--- src/rtl/gabor_pkg.sv ---
// Shared types and constants for the Gabor kernel-window fetch path.
package gabor_pkg;

  localparam int KERNEL_SIZE = 5;
  localparam int PAD         = KERNEL_SIZE / 2;
  localparam int DEF_IMG_W   = 512;
  localparam int DEF_IMG_H   = 512;
  localparam int STRIDE      = DEF_IMG_W + 2 * PAD;
  localparam int ADDR_W      = 19;
  localparam int DATA_W      = 8;
  localparam int IDX_W       = 5;

  typedef enum logic [1:0] {
    IDLE,
    RUN,
    DRAIN,
    DONE
  } win_state_t;

  typedef struct packed {
    logic [DATA_W-1:0] data;
    logic [IDX_W-1:0]  idx;
    logic              tap_last;
    logic              frame_last;
  } tap_t;

endpackage

--- src/rtl/gabor_window_fetch_ctrl_tap_fifo2.sv ---
// Two-entry FIFO holding returned BRAM words with their tap metadata.
module tap_fifo2
  import gabor_pkg::*;
(
  input  logic       clock,
  input  logic       reset,
  input  logic       push,
  input  tap_t       din,
  input  logic       pop,
  output tap_t       dout,
  output logic       full,
  output logic       empty,
  output logic [1:0] count
);

  tap_t mem [2];
  logic wr_ptr;
  logic rd_ptr;
  logic do_push;
  logic do_pop;

  assign full    = (count == 2'd2);
  assign empty   = (count == 2'd0);
  assign do_pop  = pop && !empty;
  assign do_push = push && (!full || do_pop);
  assign dout    = mem[rd_ptr];

  // NOTE: the storage is reset too, so the tap outputs read as zero after reset;
  // at two entries the extra reset fan-out is negligible.
  always_ff @(posedge clock or posedge reset) begin
    if (reset) begin
      mem[0] <= '0;
      mem[1] <= '0;
      wr_ptr <= 1'b0;
      rd_ptr <= 1'b0;
      count  <= 2'd0;
    end else begin
      if (do_push) begin
        mem[wr_ptr] <= din;
        wr_ptr      <= ~wr_ptr;
      end
      if (do_pop) rd_ptr <= ~rd_ptr;
      case ({do_push, do_pop})
        2'b10:   count <= count + 2'd1;
        2'b01:   count <= count - 2'd1;
        default: count <= count;
      endcase
    end
  end

endmodule

--- src/rtl/gabor_window_fetch_ctrl.sv ---
// Walks 5x5 windows over the padded image in raster order, issues BRAM reads
// and delivers the returned pixels as a tagged valid/ready tap stream.
module gabor_window_fetch_ctrl
  import gabor_pkg::*;
#(
  parameter int IMG_W = DEF_IMG_W,
  parameter int IMG_H = DEF_IMG_H
) (
  input  logic              clock,
  input  logic              reset,
  input  logic              start,
  output logic              busy,
  output logic              done,
  output logic              bram_en,
  output logic [ADDR_W-1:0] bram_addr,
  input  logic [DATA_W-1:0] bram_rdata,
  output logic              tap_valid,
  input  logic              tap_ready,
  output logic [DATA_W-1:0] tap_data,
  output logic [IDX_W-1:0]  tap_idx,
  output logic              tap_last,
  output logic              frame_last
);

  localparam int ROW_STRIDE = IMG_W + 2 * PAD;
  localparam int COL_W      = (IMG_W > 1) ? $clog2(IMG_W) : 1;
  localparam int ROW_W      = (IMG_H > 1) ? $clog2(IMG_H) : 1;
  localparam logic [ADDR_W-1:0] STRIDE_A = ADDR_W'(ROW_STRIDE);
  localparam logic [2:0]        K_LAST   = 3'(KERNEL_SIZE - 1);

  win_state_t        state, state_next;
  logic [2:0]        kc, kr;
  logic [COL_W-1:0]  col;
  logic [ROW_W-1:0]  row;
  logic [IDX_W-1:0]  idx;
  logic [ADDR_W-1:0] row_base, win_base, tap_base, last_addr;

  logic              rd_pending;
  logic [IDX_W-1:0]  meta_idx;
  logic              meta_tap_last, meta_frame_last;

  logic              kc_wrap, kr_wrap, col_wrap, row_wrap;
  logic              window_done, frame_tap;
  logic              issue, pop;
  logic              fifo_full, fifo_empty;
  logic [1:0]        fifo_count;
  tap_t              fifo_in, fifo_out;

  assign kc_wrap     = (kc == K_LAST);
  assign kr_wrap     = (kr == K_LAST);
  assign col_wrap    = (col == COL_W'(IMG_W - 1));
  assign row_wrap    = (row == ROW_W'(IMG_H - 1));
  assign window_done = kc_wrap && kr_wrap;
  assign frame_tap   = window_done && col_wrap && row_wrap;

  // A pop this cycle frees its slot in time for a read issued this cycle.
  assign pop   = tap_ready && !fifo_empty;
  assign issue = (state == RUN) && !(fifo_full && !pop) &&
                 (({1'b0, fifo_count} + {2'b0, rd_pending}) < (3'd2 + {2'b0, pop}));

  assign bram_en   = issue;
  assign bram_addr = issue ? (tap_base + ADDR_W'(kc)) : last_addr;

  assign busy = (state != IDLE);
  assign done = (state == DONE);

  // NOTE: every output of this block gets a default first, so no path leaves
  // state_next unassigned and no latch is inferred.
  always_comb begin
    state_next = state;
    case (state)
      IDLE:    if (start) state_next = RUN;
      RUN:     if (issue && frame_tap) state_next = DRAIN;
      DRAIN:   if (!rd_pending && (fifo_empty || (fifo_count == 2'd1 && pop)))
                 state_next = DONE;
      DONE:    state_next = IDLE;
      default: state_next = IDLE;
    endcase
  end

  // NOTE: registers use non-blocking assignments so every flop samples the
  // pre-edge values, independent of statement order.
  always_ff @(posedge clock or posedge reset) begin
    if (reset) begin
      state <= IDLE;
    end else begin
      state <= state_next;
    end
  end

  always_ff @(posedge clock or posedge reset) begin
    if (reset) begin
      kc              <= '0;
      kr              <= '0;
      col             <= '0;
      row             <= '0;
      idx             <= '0;
      row_base        <= '0;
      win_base        <= '0;
      tap_base        <= '0;
      last_addr       <= '0;
      rd_pending      <= 1'b0;
      meta_idx        <= '0;
      meta_tap_last   <= 1'b0;
      meta_frame_last <= 1'b0;
    end else begin
      rd_pending <= issue;
      if (state == IDLE && start) begin
        kc       <= '0;
        kr       <= '0;
        col      <= '0;
        row      <= '0;
        idx      <= '0;
        row_base <= '0;
        win_base <= '0;
        tap_base <= '0;
      end else if (issue) begin
        last_addr       <= bram_addr;
        meta_idx        <= idx;
        meta_tap_last   <= window_done;
        meta_frame_last <= frame_tap;
        idx             <= window_done ? '0 : idx + 1'b1;
        // Address bases advance incrementally: tap_base tracks the current kernel row.
        if (!kc_wrap) begin
          kc <= kc + 3'd1;
        end else begin
          kc <= '0;
          if (!kr_wrap) begin
            kr       <= kr + 3'd1;
            tap_base <= tap_base + STRIDE_A;
          end else begin
            kr <= '0;
            if (!col_wrap) begin
              col      <= col + 1'b1;
              win_base <= win_base + 1'b1;
              tap_base <= win_base + 1'b1;
            end else begin
              col      <= '0;
              row      <= row_wrap ? '0 : row + 1'b1;
              row_base <= row_base + STRIDE_A;
              win_base <= row_base + STRIDE_A;
              tap_base <= row_base + STRIDE_A;
            end
          end
        end
      end
    end
  end

  assign fifo_in = '{data: bram_rdata, idx: meta_idx,
                     tap_last: meta_tap_last, frame_last: meta_frame_last};

  tap_fifo2 u_fifo (
    .clock (clock),
    .reset (reset),
    .push  (rd_pending),
    .din   (fifo_in),
    .pop   (pop),
    .dout  (fifo_out),
    .full  (fifo_full),
    .empty (fifo_empty),
    .count (fifo_count)
  );

  assign tap_valid  = !fifo_empty;
  assign tap_data   = fifo_out.data;
  assign tap_idx    = fifo_out.idx;
  assign tap_last   = fifo_out.tap_last;
  assign frame_last = fifo_out.frame_last;

endmodule

--- config.mk ---
export PLATFORM = ihp-sg13g2
export DESIGN_NAME = gabor_window_fetch_ctrl
export DESIGN_NICKNAME = d
export VERILOG_FILES = /design/src/rtl/gabor_pkg.sv /design/src/rtl/gabor_window_fetch_ctrl_tap_fifo2.sv /design/src/rtl/gabor_window_fetch_ctrl.sv
export SDC_FILE = /design/constraint.sdc
export NUM_CORES = 1
export LEC_CHECK = 0
export BUFFER_PORTS_ARGS = -buffer_cell sg13g2_buf_2
export CAP_MARGIN = 20
export CORE_ASPECT_RATIO = 0.75
export CORE_MARGIN = 30
export CORE_UTILIZATION = 40
export CTS_BUF_LIST = sg13g2_buf_2 sg13g2_buf_4 sg13g2_buf_8
export DETAILED_ROUTE_END_ITERATION = 10
export GPL_ROUTABILITY_DRIVEN = 0
export HOLD_SLACK_MARGIN = 0.06
export PLACE_DENSITY_LB_ADDON = 0.08
export SLEW_MARGIN = 20
export SYNTH_ARGS = -nofsm -noshare
export SYNTH_HDL_FRONTEND = slang
export SYNTH_HIERARCHICAL = 1
export SYNTH_SLANG_ARGS = --single-unit
--- constraint.sdc ---
create_clock -name clock -period 5.28 [get_ports clock]
set_input_delay 1.056 -clock clock [delete_from_list [all_inputs] [get_ports clock]]
set_output_delay 1.056 -clock clock [all_outputs]
set_load 0.05 [all_outputs]
--- ihp-sg13g2_excerpts/config.mk ---
# Some lines of ihp-sg13g2/config.mk
# A value set with ?= is a default, which the design's own settings replace.
export DONT_USE_CELLS += \
sg13g2_lgcp_1 \
sg13g2_sighold \
sg13g2_slgcp_1 \
sg13g2_dfrbp_2
export IO_PLACER_V ?= Metal2
export IO_PLACER_H ?= Metal3
export MIN_ROUTING_LAYER    ?= Metal2
export MAX_ROUTING_LAYER    ?= Metal5
--- ihp-sg13g2_excerpts/tech.lef ---
# Some lines of ihp-sg13g2/lef/sg13g2_tech.lef
LAYER Metal1
  TYPE ROUTING ;
  DIRECTION HORIZONTAL ;
  PITCH 0.42 ;
  WIDTH 0.16 ;
END Metal1
LAYER Metal2
  TYPE ROUTING ;
  DIRECTION VERTICAL ;
  PITCH 0.48 ;
  WIDTH 0.20 ;
END Metal2
LAYER Metal3
  TYPE ROUTING ;
  DIRECTION HORIZONTAL ;
  PITCH 0.42 ;
  WIDTH 0.20 ;
END Metal3
LAYER Metal4
  TYPE ROUTING ;
  DIRECTION VERTICAL ;
  PITCH 0.48 ;
  WIDTH 0.20 ;
END Metal4
LAYER Metal5
  TYPE ROUTING ;
  DIRECTION HORIZONTAL ;
  PITCH 0.42 ;
  WIDTH 0.20 ;
END Metal5
# Some lines of ihp-sg13g2/lef/sg13g2_stdcell.lef
SITE CoreSite
  CLASS CORE ;
  SIZE 0.48 BY 3.78 ;
END CoreSite
--- ihp-sg13g2_excerpts/setRC.tcl ---
# Some lines of ihp-sg13g2/setRC.tcl
# Resistance in kohm and capacitance in pF, per um of wire. Final timing uses extracted values instead.
set_layer_rc -layer Metal2 -resistance 2.53519E-03 -capacitance 1.69121E-04
set_layer_rc -layer Metal3 -resistance 1.54329E-03 -capacitance 1.82832E-04
set_layer_rc -layer Metal4 -resistance 6.31424E-04 -capacitance 1.66454E-04
set_layer_rc -layer Metal5 -resistance 6.84051E-04 -capacitance 8.57431E-05
set_wire_rc -signal -resistance 2.07259E-03 -capacitance 1.73072E-04
set_wire_rc -clock -resistance 2.48603E-03 -capacitance 1.44812E-04
--- ihp-sg13g2_excerpts/cells.lib ---
/* An excerpt, not the whole library; the values are those that the flow read. Cells: for some kinds
   of gate, the type with the most total area after synthesis (run 1). It also covers part of the
   worst setup path after synthesis (run 1). Delay tables are given for some arcs of that path, cut
   to the rows and columns near its slews and loads. Where several tables fit an arc's edges, the
   slowest sets its delay; tables that set no delay on this path are left out. Everything else is
   left out. */
/* ihp-sg13g2/lib/sg13g2_stdcell_typ_1p20V_25C.lib */
library (sg13g2_stdcell_typ_1p20V_25C) {
  delay_model : table_lookup;
  capacitive_load_unit (1,pf);
  leakage_power_unit : "1pW";
  time_unit : "1ns";
  voltage_unit : "1V";
  nom_temperature : 25;
  nom_voltage : 1.2;
  operating_conditions (sg13g2_stdcell_typ_1p20V_25C) {
    process : 1;
    temperature : 25;
    voltage : 1.2;
  }
  lu_table_template (TIMING_DELAY_7x7ds1) {
    variable_1 : input_net_transition;
    variable_2 : total_output_net_capacitance;
  }
  cell (sg13g2_a21oi_1) {
    area : 9.072;
    cell_leakage_power : 114.477;
    pin (Y) {
      direction : "output";
      function : "!((A1*A2)+B1)";
    }
    pin (A1) {
      direction : "input";
      capacitance : 0.00301392;
    }
    pin (A2) {
      direction : "input";
      capacitance : 0.00304949;
    }
    pin (B1) {
      direction : "input";
      capacitance : 0.00287829;
    }
  }
  cell (sg13g2_a22oi_1) {
    area : 10.8486;
    pin (Y) {
      direction : "output";
      function : "!((A1*A2)+(B1*B2))";
      timing () {
        related_pin : "B1";
        timing_sense : negative_unate;
        timing_type : combinational;
        when : "(A1 * !A2)";
        cell_fall (TIMING_DELAY_7x7ds1) {
          index_1 ("0.0966, 0.174");
          index_2 ("0.001, 0.0234, 0.039");
          values ( \
            "0.0650739, 0.169775, 0.234439", \
            "0.0807496, 0.201356, 0.269038" \
          );
        }
      }
    }
    pin (A1) {
      direction : "input";
      capacitance : 0.00310361;
    }
    pin (A2) {
      direction : "input";
      capacitance : 0.00309569;
    }
    pin (B1) {
      direction : "input";
      capacitance : 0.00303787;
    }
    pin (B2) {
      direction : "input";
      capacitance : 0.00301539;
    }
  }
  cell (sg13g2_buf_1) {
    area : 7.2576;
    pin (X) {
      direction : "output";
      function : "A";
      timing () {
        related_pin : "A";
        timing_sense : positive_unate;
        timing_type : combinational;
        cell_fall (TIMING_DELAY_7x7ds1) {
          index_1 ("0.0186, 0.0966, 0.174");
          index_2 ("0.001, 0.0234, 0.039, 0.0648");
          values ( \
            "0.0526983, 0.107891, 0.142774, 0.200168", \
            "0.0854813, 0.142136, 0.177085, 0.234525", \
            "0.105421, 0.163464, 0.198522, 0.256115" \
          );
        }
      }
    }
    pin (A) {
      direction : "input";
      capacitance : 0.00226339;
    }
  }
  cell (sg13g2_buf_2) {
    area : 9.072;
    pin (X) {
      direction : "output";
      function : "A";
      timing () {
        related_pin : "A";
        timing_sense : positive_unate;
        timing_type : combinational;
        cell_fall (TIMING_DELAY_7x7ds1) {
          index_1 ("0.0186, 0.0966");
          index_2 ("0.001, 0.0468, 0.078");
          values ( \
            "0.0610477, 0.122568, 0.157706", \
            "0.0973287, 0.160149, 0.195372" \
          );
        }
      }
    }
    pin (A) {
      direction : "input";
      capacitance : 0.00261926;
    }
  }
  cell (sg13g2_dfrbpq_1) {
    area : 48.9888;
    cell_leakage_power : 510.516;
    pin (Q) {
      direction : "output";
      function : "IQ";
    }
    pin (CLK) {
      direction : "input";
      capacitance : 0.00276968;
    }
    pin (D) {
      direction : "input";
      capacitance : 0.00141962;
    }
    pin (RESET_B) {
      direction : "input";
      capacitance : 0.00508666;
    }
    ff (IQ,IQN) {
      clear : "RESET_B'";
      clocked_on : "CLK";
      next_state : "D";
    }
  }
  cell (sg13g2_mux2_1) {
    area : 18.144;
    cell_leakage_power : 246.339;
    pin (X) {
      direction : "output";
      function : "(!S*A0)+(S*A1)";
    }
    pin (A0) {
      direction : "input";
      capacitance : 0.00278055;
    }
    pin (A1) {
      direction : "input";
      capacitance : 0.00288461;
    }
    pin (S) {
      direction : "input";
      capacitance : 0.00505031;
    }
  }
  cell (sg13g2_nor2b_2) {
    area : 12.7008;
    pin (Y) {
      direction : "output";
      function : "!(A+!B_N)";
      timing () {
        related_pin : "B_N";
        timing_sense : positive_unate;
        timing_type : combinational;
        cell_rise (TIMING_DELAY_7x7ds1) {
          index_1 ("0.0186, 0.0966");
          index_2 ("0.001, 0.0468");
          values ( \
            "0.0785573, 0.213982", \
            "0.116584, 0.252127" \
          );
        }
      }
    }
    pin (A) {
      direction : "input";
      capacitance : 0.00567165;
    }
    pin (B_N) {
      direction : "input";
      capacitance : 0.00268047;
    }
  }
  cell (sg13g2_o21ai_1) {
    area : 9.072;
    cell_leakage_power : 126.64;
    pin (Y) {
      direction : "output";
      function : "!((A1+A2)*B1)";
      timing () {
        related_pin : "A1";
        timing_sense : negative_unate;
        timing_type : combinational;
        cell_rise (TIMING_DELAY_7x7ds1) {
          index_1 ("0.0186, 0.0966, 0.174");
          index_2 ("0.039, 0.0648");
          values ( \
            "0.330984, 0.508018", \
            "0.363672, 0.540956", \
            "0.391799, 0.569293" \
          );
        }
      }
    }
    pin (A1) {
      direction : "input";
      capacitance : 0.00337155;
    }
    pin (A2) {
      direction : "input";
      capacitance : 0.0033406;
    }
    pin (B1) {
      direction : "input";
      capacitance : 0.00320963;
    }
  }
  cell (sg13g2_or2_1) {
    area : 9.072;
    pin (X) {
      direction : "output";
      function : "(A+B)";
      timing () {
        related_pin : "A";
        timing_sense : positive_unate;
        timing_type : combinational;
        cell_fall (TIMING_DELAY_7x7ds1) {
          index_1 ("0.0186, 0.0966, 0.174");
          index_2 ("0.001, 0.0234");
          values ( \
            "0.0927283, 0.157376", \
            "0.122088, 0.187558", \
            "0.142595, 0.209748" \
          );
        }
      }
    }
    pin (A) {
      direction : "input";
      capacitance : 0.00246875;
    }
    pin (B) {
      direction : "input";
      capacitance : 0.00229712;
    }
  }
  cell (sg13g2_xnor2_1) {
    area : 14.5152;
    cell_leakage_power : 194.767;
    pin (Y) {
      direction : "output";
      function : "!(A^B)";
    }
    pin (A) {
      direction : "input";
      capacitance : 0.00562179;
    }
    pin (B) {
      direction : "input";
      capacitance : 0.00508831;
    }
  }
}
# Use of the excerpt's cells after synthesis (run 1)

Instances and area:

| cell type        | number | area of all instances (µm²) |
|---|---|---|
| dfrbpq_1         | 147    | 7201.4 |
| o21ai_1          | 111    | 1007.0 |
| mux2_1           | 51     | 925.3 |
| xnor2_1          | 46     | 667.7 |
| a21oi_1          | 65     | 589.7 |
| buf_1            | 35     | 254.0 |
| buf_2            | 18     | 163.3 |
| a22oi_1          | 10     | 108.5 |
| or2_1            | 7      | 63.5 |
| nor2b_2          | 1      | 12.7 |
| other types (27) | 410    | 4169.5 |
| total            | 901    | 15162.6 |

# Slew, load and delay along the worst setup path after synthesis (run 1)

Ideal clock, no wire load.

Kind: input to output
Arrival at the input port: 1.0560 ns

Arc by arc:

| cell type | arc    | transitions | slew at the input (ns) | load capacitance (pF) | cell delay (ns) | output arrival (ns) |
|---|---|---|---|---|---|---|
| nor2b_2   | B_N->Y | rise->rise  | 0.0000                 | 0.0261                | 0.1438          | 1.1998 |
| a22oi_1   | B1->Y  | rise->fall  | 0.1285                 | 0.0036                | 0.0842          | 1.2839 |
| buf_4     | A->X   | fall->fall  | 0.0598                 | 0.0269                | 0.1003          | 1.3842 |
| or2_1     | A->X   | fall->fall  | 0.0364                 | 0.0022                | 0.1030          | 1.4872 |
| buf_1     | A->X   | fall->fall  | 0.0270                 | 0.0137                | 0.0876          | 1.5748 |
| buf_2     | A->X   | fall->fall  | 0.0516                 | 0.0259                | 0.1101          | 1.6850 |
| buf_1     | A->X   | fall->fall  | 0.0524                 | 0.0328                | 0.1438          | 1.8287 |
| o21ai_1   | A1->Y  | fall->rise  | 0.1080                 | 0.0500                | 0.4434          | 2.2721 |

Data arrival time: 2.2721 ns
Data required time: 4.2240 ns
Setup slack: 1.9519 ns

==> results of run 1 <==
-- power groups by stage --
stage	combinational, mW	sequential (mW)	clock [mW]
finish	1.43	2.13	1.06
global route	1.57	2.17	1.12
floorplan	1.15	2.08	0
detailed placement	1.44	2.15	0
global placement	1.42	2.14	0
CTS	1.45	2.14	1.06
-- stage by stage --
| stage | util | hold slack (ns) |
|---|---|---|
| 2_1_floorplan | - | 0.266 |
| 4_1_cts | 0.447 | 0.288 |
| 5_1_grt | 0.447 | 0.308 |
| 3_3_place_gp | 0.414 | 0.279 |
| 6_report | 0.447 | 0.285 |
| 3_5_place_dp | 0.414 | 0.281 |
-- sequential cells by signal, summed over array words and instances, names as in the netlist --
register         count
u_fifo/rd_ptr        1
kc                   3
meta_idx             5
kr                   3
meta_tap_last        1
last_addr           19
idx                  5
u_fifo/count         2
row                  9
meta_frame_last      1
tap_base            19
u_fifo/wr_ptr        1
state                2
u_fifo/mem          30
rd_pending           1
col                  9
row_base            17
win_base            19
-- cells by family after synthesis --
logic type,after synthesis,synth area share
and+or+nand+nor,317,0.194
buffers and inverters,102,0.0620
muxes,61,0.0742
xor gates and xnor gates,55,0.0527
AOI/OAI and AO/OA,219,0.142
DFF,147,0.475
-- path summary, 6_finish.rpt --
check / end / slack, ns
max in group asynchronous: last_addr[5] / 3.19
worst min register to register: last_addr[18] / 0.28
worst min-delay path: last_addr[18] / 0.28
min in group asynchronous: win_base[15] / 1.06
worst max-delay path: bram_addr[2] / 1.49
worst max register to register: col[3] / 2.90
-- cell usage after synthesis (10+ instances only) --
| library cell | instances | area share |
|---|---|---|
| a21o_1 | 19 | 0.016 |
| a21oi_1 | 65 | 0.039 |
| a221oi_1 | 13 | 0.012 |
| a22oi_1 | 10 | 0.0072 |
| and2_1 | 18 | 0.011 |
| and3_1 | 10 | 0.0084 |
| and4_1 | 14 | 0.013 |
| buf_1 | 35 | 0.017 |
| buf_2 | 18 | 0.011 |
| buf_4 | 11 | 0.011 |
| dfrbpq_1 | 147 | 0.47 |
| inv_1 | 33 | 0.012 |
| mux2_1 | 51 | 0.061 |
| mux2_2 | 10 | 0.013 |
| nand2_1 | 73 | 0.035 |
| nand2b_1 | 10 | 0.0060 |
| nand3_1 | 39 | 0.023 |
| nand3b_1 | 11 | 0.0092 |
| nor2_1 | 66 | 0.032 |
| nor3_1 | 22 | 0.013 |
| o21ai_1 | 111 | 0.066 |
| or3_1 | 12 | 0.010 |
| xnor2_1 | 46 | 0.044 |
-- metal layers --
metal   vias to the layer above  global-route usage  share of wire
Metal1                     3508                   -              -
Metal2                     3259               0.143           0.49
Metal3                      118               0.115           0.49
Metal4                        2            0.000266          0.017
Metal5                        -                   0         0.0020
-- worst max-delay path: cells and delay by family --
kind            cells  cell delay, ns
buf+inv             5            0.78
simple gates        3            0.52
compound gates      2            0.37
-- cell type report --
cell class                      count  share of cell area
Inverter                           33              0.0108
Clock inverter                     13             0.00424
Timing Repair Buffer              132              0.0628
Multi-Input combinational cell    652               0.421
Clock buffer                       49              0.0693
Sequential cell                   147               0.432
==> flow_summary_export.csv, run 1 <==
group,metric,value,unit
cts,htreeDepth,5,
sta,timing.final.crit_share,0.718,
logic_synthesis,synth_cells,901,
power_and_ir_drop,internal_power,3.19,mW
worst_setup_path,slowest_delay,0.32,ns
power_and_ir_drop,swShare,0.310,
sta,slew_headroom,0.756,
sta,drv_fanout,1,
grt,grt-ovfl-total,0,
routing,finalWirelength,31700,um
floorplan,initial_utilization,0.407,
routing,via_count,6887,
routing,ant_nets,0,
cts,cts_resized,0,
worst_setup_path,cp.required,4.22,ns
grt,grt_first_pass_wirelength,49000,um
worst_setup_path,start_kind,"input pin",
sta,hold_violations,0,
cts,cts_num_sinks,147,
power_and_ir_drop,p_per_area,277,mW/mm^2
final_layout,instances_no_fill,1026,
sta,setup_violations,0,
worst_setup_path,crit_top_cell,"buf_1",
final_layout,layout.nets,1027,
power_and_ir_drop,total_power,4.62,mW
cts,insertion_delay,0.30,ns
routing,wl_metal3,15600,um
sta,setup_tns,0,ns
floorplan,die_h,229,um
final_layout,mostFrequentLayoutCell,"dfrbpq_1",
cts,cts_tree,"built",
routing,dr.pass1.iters,4,
placed_design,io_buffers,49,
power_and_ir_drop,max-vdd-ir-drop,4.90,mV
floorplan,core_area,0.0373,mm^2
placed_design,dpl_worst_slack,1.47,ns
worst_setup_path,critPathMaxFanout,8,
power_and_ir_drop,comb_power_share,0.309,
floorplan,tap_cells,0,
status,violations,"fanout limit",
routing,metal4_length,542,um
floorplan,ios,50,
placed_design,dpl.hpwl,24400,um
power_and_ir_drop,clockPowerShare,0.229,
min_path,hold_depth,2,
floorplan,die_x,285,um
final_layout,n_antenna_cell,0,
floorplan,fp.dieArea,0.0651,mm^2
cts,hold_buffers,0,
routing,drc,0,
worst_setup_path,critical_path.endpoint_type,"primary output",
cts,cts_setup_buffers,0,
worst_setup_path,crit_path_start,"tap_ready",
logic_synthesis,synth_area,0.0152,mm^2
final_layout,multi_input_area,0.00702,mm^2
routing,drtIter0Drc,265,
placed_design,placed_cells,964,
power_and_ir_drop,seqPwrFrac,0.462,
logic_synthesis,synth.avg_cell_area,16.8,um^2
cts,cts_buffers,49,
sta,max_clock_freq,264,MHz
final_layout,final_area,0.0167,mm^2
routing,wire_per_inst,30.9,um
status,status,"finished with violations",
final_layout,regArea,0.00720,mm^2
sta,finalCriticalPeriod,3.79,ns
final_layout,drive_above_1_share,0.116,
sta,tightest_slew,0.613,ns
logic_synthesis,ys_types,37,
sta,slew_viol_final,0,
logic_synthesis,yosys_warnings,4,
worst_setup_path,cp_slowest_cell,"a22oi_1",
placed_design,placed_cell_area,0.0154,mm^2
worst_setup_path,crit_path_cell_trace,"buf_2 > nor2b_2 > a22oi_1 > or2_1 > buf_1 > buf_1 > buf_1 > nand2_1 > o21ai_1 > buf_2",
final_layout,n_fill_cell,2262,
min_path,worstHoldPathType,"register to register",
logic_synthesis,ys.flop_type,"dfrbpq_1",
grt,grt_pass1_vias,7119,
cts,cts_buffer_depth,3,
final_layout,final_cell_mix,"147 x dfrbpq_1, 111 x o21ai_1, 83 x buf_1, 73 x nand2_1, 66 x nor2_1",
power_and_ir_drop,p_leak,1370,nW
worst_setup_path,critPathKind,"input pin to primary output",
sta,worst_slack,1.49,ns
logic_synthesis,syn_nets,913,
power_and_ir_drop,p_sw,1.43,mW
flow_run,maxCapViolCount,0,
worst_setup_path,reg2regPathDepth,11,
grt,track_usage,0.0639,
final_layout,area.growth.synth_to_final,9.98,%
worst_setup_path,regToRegStartpoint,"u_fifo/count[1]",
floorplan,row_count,44,
routing,vias_per_cell,6.71,
min_path,hp-start,"last_addr[18]",
sta,grt_setup_unrepaired,"false",
worst_setup_path,cp_data_arrival_time,2.73,ns
logic_synthesis,yosys_register_bits,147,
grt,grt_max_degree,17,
grt,antenna_found_initial,0,
cts,clockRootBuffer,"buf_8",
routing,wirelength_metal2,15500,um
sta,skew,0.00674,ns
logic_synthesis,synth_seq_area_share,0.475,
cts,clk_pin_slew,0.03,ns
No activity file was read; power rests on OpenSTA's default activity.
==> inputs of run 2 (changes only) <==
==> constraint.sdc (replaced) <==
create_clock -name clock -period 3.7 [get_ports clock]
set_input_delay 0.74 -clock clock [delete_from_list [all_inputs] [get_ports clock]]
set_output_delay 0.74 -clock clock [all_outputs]
set_load 0.05 [all_outputs]
==> flow_summary_export.csv, run 2 (same netlist as run 1, synthesis figures left out) <==
group,metric,value,unit
worst_setup_path,reg2regPathDepth,11,
floorplan,die_x,285,um
routing,vias_per_cell,6.63,
min_path,worstHoldPathType,"register to register",
cts,htreeDepth,5,
worst_setup_path,crit_top_cell,"buf_1",
routing,finalWirelength,31300,um
worst_setup_path,start_kind,"input pin",
status,status,"finished with violations",
worst_setup_path,cp.required,2.96,ns
cts,cts_num_sinks,147,
worst_setup_path,cp_top_family,"buffers and inverters",
final_layout,mostFrequentLayoutCell,"dfrbpq_1",
floorplan,ios,50,
cts,cts_resized,0,
final_layout,utilization,0.447,
worst_setup_path,critPathKind,"input pin to primary output",
sta,slew_headroom,0.771,
grt,track_usage,0.0638,
cts,cts_tree,"built",
floorplan,core_area,0.0373,mm^2
sta,finalCriticalPeriod,3.02,ns
cts,insertion_delay,0.30,ns
sta,hold_violations,0,
worst_setup_path,cp_data_arrival_time,2.28,ns
final_layout,area.growth.synth_to_final,9.99,%
sta,slew_viol_final,0,
grt,grt_first_pass_wirelength,49100,um
power_and_ir_drop,total_power,6.58,mW
worst_setup_path,r2r_slack,1.54,ns
cts,cts_buffer_depth,3,
routing,ant_nets,0,
grt,grt_max_degree,17,
sta,tightest_slew,0.573,ns
final_layout,largest_register,"u_fifo/mem",
worst_setup_path,slowest_delay,0.20,ns
floorplan,fp.dieArea,0.0651,mm^2
sta,skew,0.00515,ns
sta,timing.final.crit_share,0.817,
power_and_ir_drop,p_per_area,394,mW/mm^2
routing,drtIter0Drc,292,
cts,hold_buffers,0,
min_path,hp-start,"last_addr[10]",
floorplan,die_h,229,um
floorplan,row_count,44,
flow_run,maxCapViolCount,0,
routing,metal4_length,373,um
floorplan,tap_cells,0,
cts,cts_setup_buffers,0,
worst_setup_path,critPathMaxFanout,8,
final_layout,drive_above_1_share,0.117,
routing,wire_per_inst,30.5,um
routing,dr.pass1.iters,6,
sta,max_clock_freq,331,MHz
power_and_ir_drop,max-vdd-ir-drop,12.3,mV
sta,drv_fanout,1,
worst_setup_path,cp_slowest_cell,"or2_1",
floorplan,initial_utilization,0.407,
power_and_ir_drop,p_leak,1380,nW
cts,clk_pin_slew,0.02,ns
worst_setup_path,critical_path.endpoint_type,"primary output",
min_path,min_to,"last_addr[10]",
routing,drc,0,
placed_design,dpl.hpwl,24200,um
sta,setup_tns,0,ns
min_path,hold_depth,2,
final_layout,layout.nets,1027,
worst_setup_path,path_buf_inv,6,
worst_setup_path,rr_endpoint,"tap_base[12]",
sta,grt_setup_unrepaired,"false",
final_layout,largest_reg_flops,30,
cts,cts_buffers,49,
worst_setup_path,regToRegStartpoint,"u_fifo/count[1]",
sta,setup_violations,0,
grt,grt-ovfl-total,0,
routing,via_count,6801,
worst_setup_path,crit_path_cell_trace,"buf_2 > nor2b_2 > a22oi_1 > buf_1 > or2_1 > buf_1 > buf_1 > buf_1 > nand2_1 > o21ai_1 > buf_2",
grt,grt_pass1_vias,7211,
routing,wl_metal3,15400,um
cts,clockRootBuffer,"buf_8",
routing,wirelength_metal2,15500,um
final_layout,n_antenna_cell,0,
grt,antenna_found_initial,0,
placed_design,io_buffers,49,
final_layout,final_cell_mix,"147 x dfrbpq_1, 111 x o21ai_1, 82 x buf_1, 73 x nand2_1, 66 x nor2_1",
status,violations,"fanout limit",
run 2: changes by cell type in the layout (fill, tap and decap cells not counted):
cell   before  now
buf_1      83   82
buf_2      49   50
run 2: final cells by class:
cell class                      instances  area [um^2]
Fill cell                            2231        20600
Sequential cell                       147         7200
Multi-Input combinational cell        652         7020
Clock buffer                           49         1160
Timing Repair Buffer                  132         1050
Inverter                               33          180
Clock inverter                         13         70.8
run 2: worst min-delay path, stage by stage, from the launching register on:
cell,delay [ns]
dfrbpq_1,0.17
nand2_1,0.04
o21ai_1,0.04
run 2: worst max path at each step:
| stage | startpoint | to | slack [ns] | cells after the start |
|---|---|---|---|---|
| final | tap_ready | bram_addr[8] | 0.68 | 11 |
| after global routing | u_fifo/count[0] | bram_addr[8] | 0.44 | 12 |
| after CTS | tap_ready | bram_addr[8] | 0.65 | 11 |
| after detailed placement | tap_ready | bram_addr[8] | 0.65 | 11 |
| after global placement | tap_ready | bram_addr[0] | 0.75 | 11 |
| after floorplan | reset | col[0] | 0.81 | 1 |
run 2: per-stage QoR:
step | cells | instance area, um^2 | setup slack (ns) | hold slack [ns]
after global placement | 964 | 15500 | 0.754 | 0.278
after detailed placement | 964 | 15500 | 0.653 | 0.287
after CTS | 1026 | 16700 | 0.649 | 0.288
after floorplan | 901 | 15200 | 0.813 | 0.266
final | 1026 | 16700 | 0.678 | 0.286
after global routing | 1026 | 16700 | 0.436 | 0.305
run 2: routing by layer:
layer   GRT usage  vias up  share of wire
Metal1          -     3524              -
Metal2      0.143     3185           0.50
Metal4  0.0000666        0          0.012
Metal5          0        -              0
Metal3      0.114       92           0.49
run 2: power breakdown:
part	switching (mW)	internal, mW
logic	1.26	0.772
clock network	0.522	0.979
registers	0.240	2.80
==> inputs of run 3 (changes only) <==
==> constraint.sdc (replaced) <==
create_clock -name clock -period 2.6 [get_ports clock]
set_input_delay 0.52 -clock clock [delete_from_list [all_inputs] [get_ports clock]]
set_output_delay 0.52 -clock clock [all_outputs]
set_load 0.05 [all_outputs]
==> flow_summary_export.csv, run 3 (same netlist as run 1, synthesis figures left out) <==
group,metric,value,unit
power_and_ir_drop,clockPowerShare,0.227,
placed_design,io_buffers,49,
routing,via_count,6873,
sta,slew_headroom,0.750,
power_and_ir_drop,max-vdd-ir-drop,5.45,mV
sta,timing.final.crit_share,0.903,
cts,clockRootBuffer,"buf_8",
sta,setup_tns,0,ns
final_layout,instances_no_fill,1033,
sta,slew_viol_final,0,
final_layout,utilization,0.450,
routing,wire_per_inst,31.2,um
floorplan,fp.dieArea,0.0651,mm^2
status,violations,"fanout limit",
worst_setup_path,cp.required,2.08,ns
sta,finalCriticalPeriod,2.35,ns
sta,setup_violations,0,
final_layout,final_cell_mix,"146 x dfrbpq_1, 111 x o21ai_1, 82 x buf_1, 73 x nand2_1",
final_layout,mostFrequentLayoutCell,"dfrbpq_1",
cts,cts_buffer_depth,3,
floorplan,die_x,285,um
final_layout,area.growth.synth_to_final,10.6,%
routing,vias_per_cell,6.65,
worst_setup_path,crit_path_cell_trace,"a21o_1 > a221oi_1 > or4_1 > buf_1 > nor2_1 > xnor2_1 > o21ai_1 > buf_2",
worst_setup_path,critPathMaxFanout,7,
routing,drtIter0Drc,291,
cts,cts_num_sinks,147,
sta,max_clock_freq,426,MHz
power_and_ir_drop,p_leak,1370,nW
floorplan,ios,50,
cts,hold_buffers,0,
sta,hold_violations,0,
grt,grt-ovfl-total,0,
grt,grt_max_degree,17,
final_layout,n_antenna_cell,0,
worst_setup_path,critical_path.endpoint_type,"primary output",
cts,cts_buffers,49,
cts,htreeDepth,5,
worst_setup_path,slowest_delay,0.32,ns
floorplan,tap_cells,0,
worst_setup_path,cp_slowest_cell,"or4_1",
final_layout,layout.nets,1034,
floorplan,core_area,0.0373,mm^2
floorplan,row_count,44,
grt,grt_pass1_vias,7252,
routing,ant_nets,0,
sta,grt_setup_unrepaired,"false",
power_and_ir_drop,comb_power_share,0.314,
status,status,"finished with violations",
cts,insertion_delay,0.31,ns
grt,antenna_found_initial,0,
final_layout,drive_above_1_share,0.126,
final_layout,largest_reg_flops,30,
worst_setup_path,cp_data_arrival_time,1.83,ns
power_and_ir_drop,p_per_area,564,mW/mm^2
flow_run,maxCapViolCount,0,
grt,grt_first_pass_wirelength,49700,um
cts,clk_pin_slew,0.03,ns
placed_design,placed_cells,971,
power_and_ir_drop,seqPwrFrac,0.459,
routing,drc,0,
sta,tightest_slew,0.628,ns
final_layout,largest_register,"u_fifo/mem",
floorplan,initial_utilization,0.407,
cts,cts_tree,"built",
floorplan,die_h,229,um
sta,timing.hold.ws,0.286,ns
routing,finalWirelength,32200,um
worst_setup_path,critPathKind,"register to primary output",
power_and_ir_drop,internal_power,6.53,mW
placed_design,dpl.hpwl,24900,um
sta,drv_fanout,1,
power_and_ir_drop,total_power,9.46,mW
power_and_ir_drop,p_sw,2.92,mW
worst_setup_path,start_kind,"register",
routing,dr.pass1.iters,4,
min_path,worstHoldPathType,"register to register",
grt,track_usage,0.0657,
power_and_ir_drop,swShare,0.309,
sta,skew,0.00867,ns
-- run 3: cell count changes in the layout (fill, tap and decap cells not counted), sizes merged --
| cell | before | now |
|---|---|---|
| buf | 181 | 188 |
-- run 3: path summary, 6_finish.rpt --
path / cells after the start / slack (ns) / from / to
worst min register to register: 2 / 0.29 / last_addr[5] / last_addr[5]
worst min-delay path: 2 / 0.29 / last_addr[5] / last_addr[5]
min in group asynchronous: 2 / 0.50 / reset / meta_frame_last
worst max register to register: 11 / 0.61 / u_fifo/count[0] / win_base[1]
worst max-delay path: 8 / 0.25 / kc[1] / bram_addr[14]
max in group asynchronous: 5 / 1.35 / reset / last_addr[5]
-- run 3: critical path, delay by kind of cell, from the launching register on --
kind,cells,cell delay (ns)
and+or+nand+nor,2,0.42
AOI/OAI and AO/OA,3,0.36
buffers and inverters,2,0.32
DFF,1,0.30
xor gates and xnor gates,1,0.12
-- run 3: area by class of cell --
cell class	instances	area [um^2]
Clock buffer	49	1160
Clock inverter	13	70.8
Fill cell	2217	20500
Inverter	33	181
Multi-Input combinational cell	652	7030
Sequential cell	147	7200
Timing Repair Buffer	139	1140
-- run 3: timing repair --
item                                    4_1_cts  5_1_grt
setup buffers                                 0        0
gates resized for setup                       0        4
endpoints found under the setup margin        0        7
-- run 3: stage by stage --
step / setup WS [ns] / cell area (um^2)
2_1_floorplan: 0.344 / 15200
3_3_place_gp: 0.393 / 15500
3_5_place_dp: 0.334 / 15500
4_1_cts: 0.117 / 16800
5_1_grt: 0.00907 / 16800
6_report: 0.252 / 16800
-- run 3: routing by layer --
layer   wire length [um]  track usage
Metal5                 4            0
Metal4               778            0
Metal3             15900        0.119
Metal2             15500        0.146
-- run 3: power groups by stage --
stage	Sequential [mW]	Clock, mW	Combinational, mW
3_5_place_dp	4.36	0	2.98
2_1_floorplan	4.22	0	2.33
5_1_grt	4.41	2.28	3.27
4_1_cts	4.34	2.16	3.00
6_report	4.34	2.14	2.97
3_3_place_gp	4.34	0	2.95
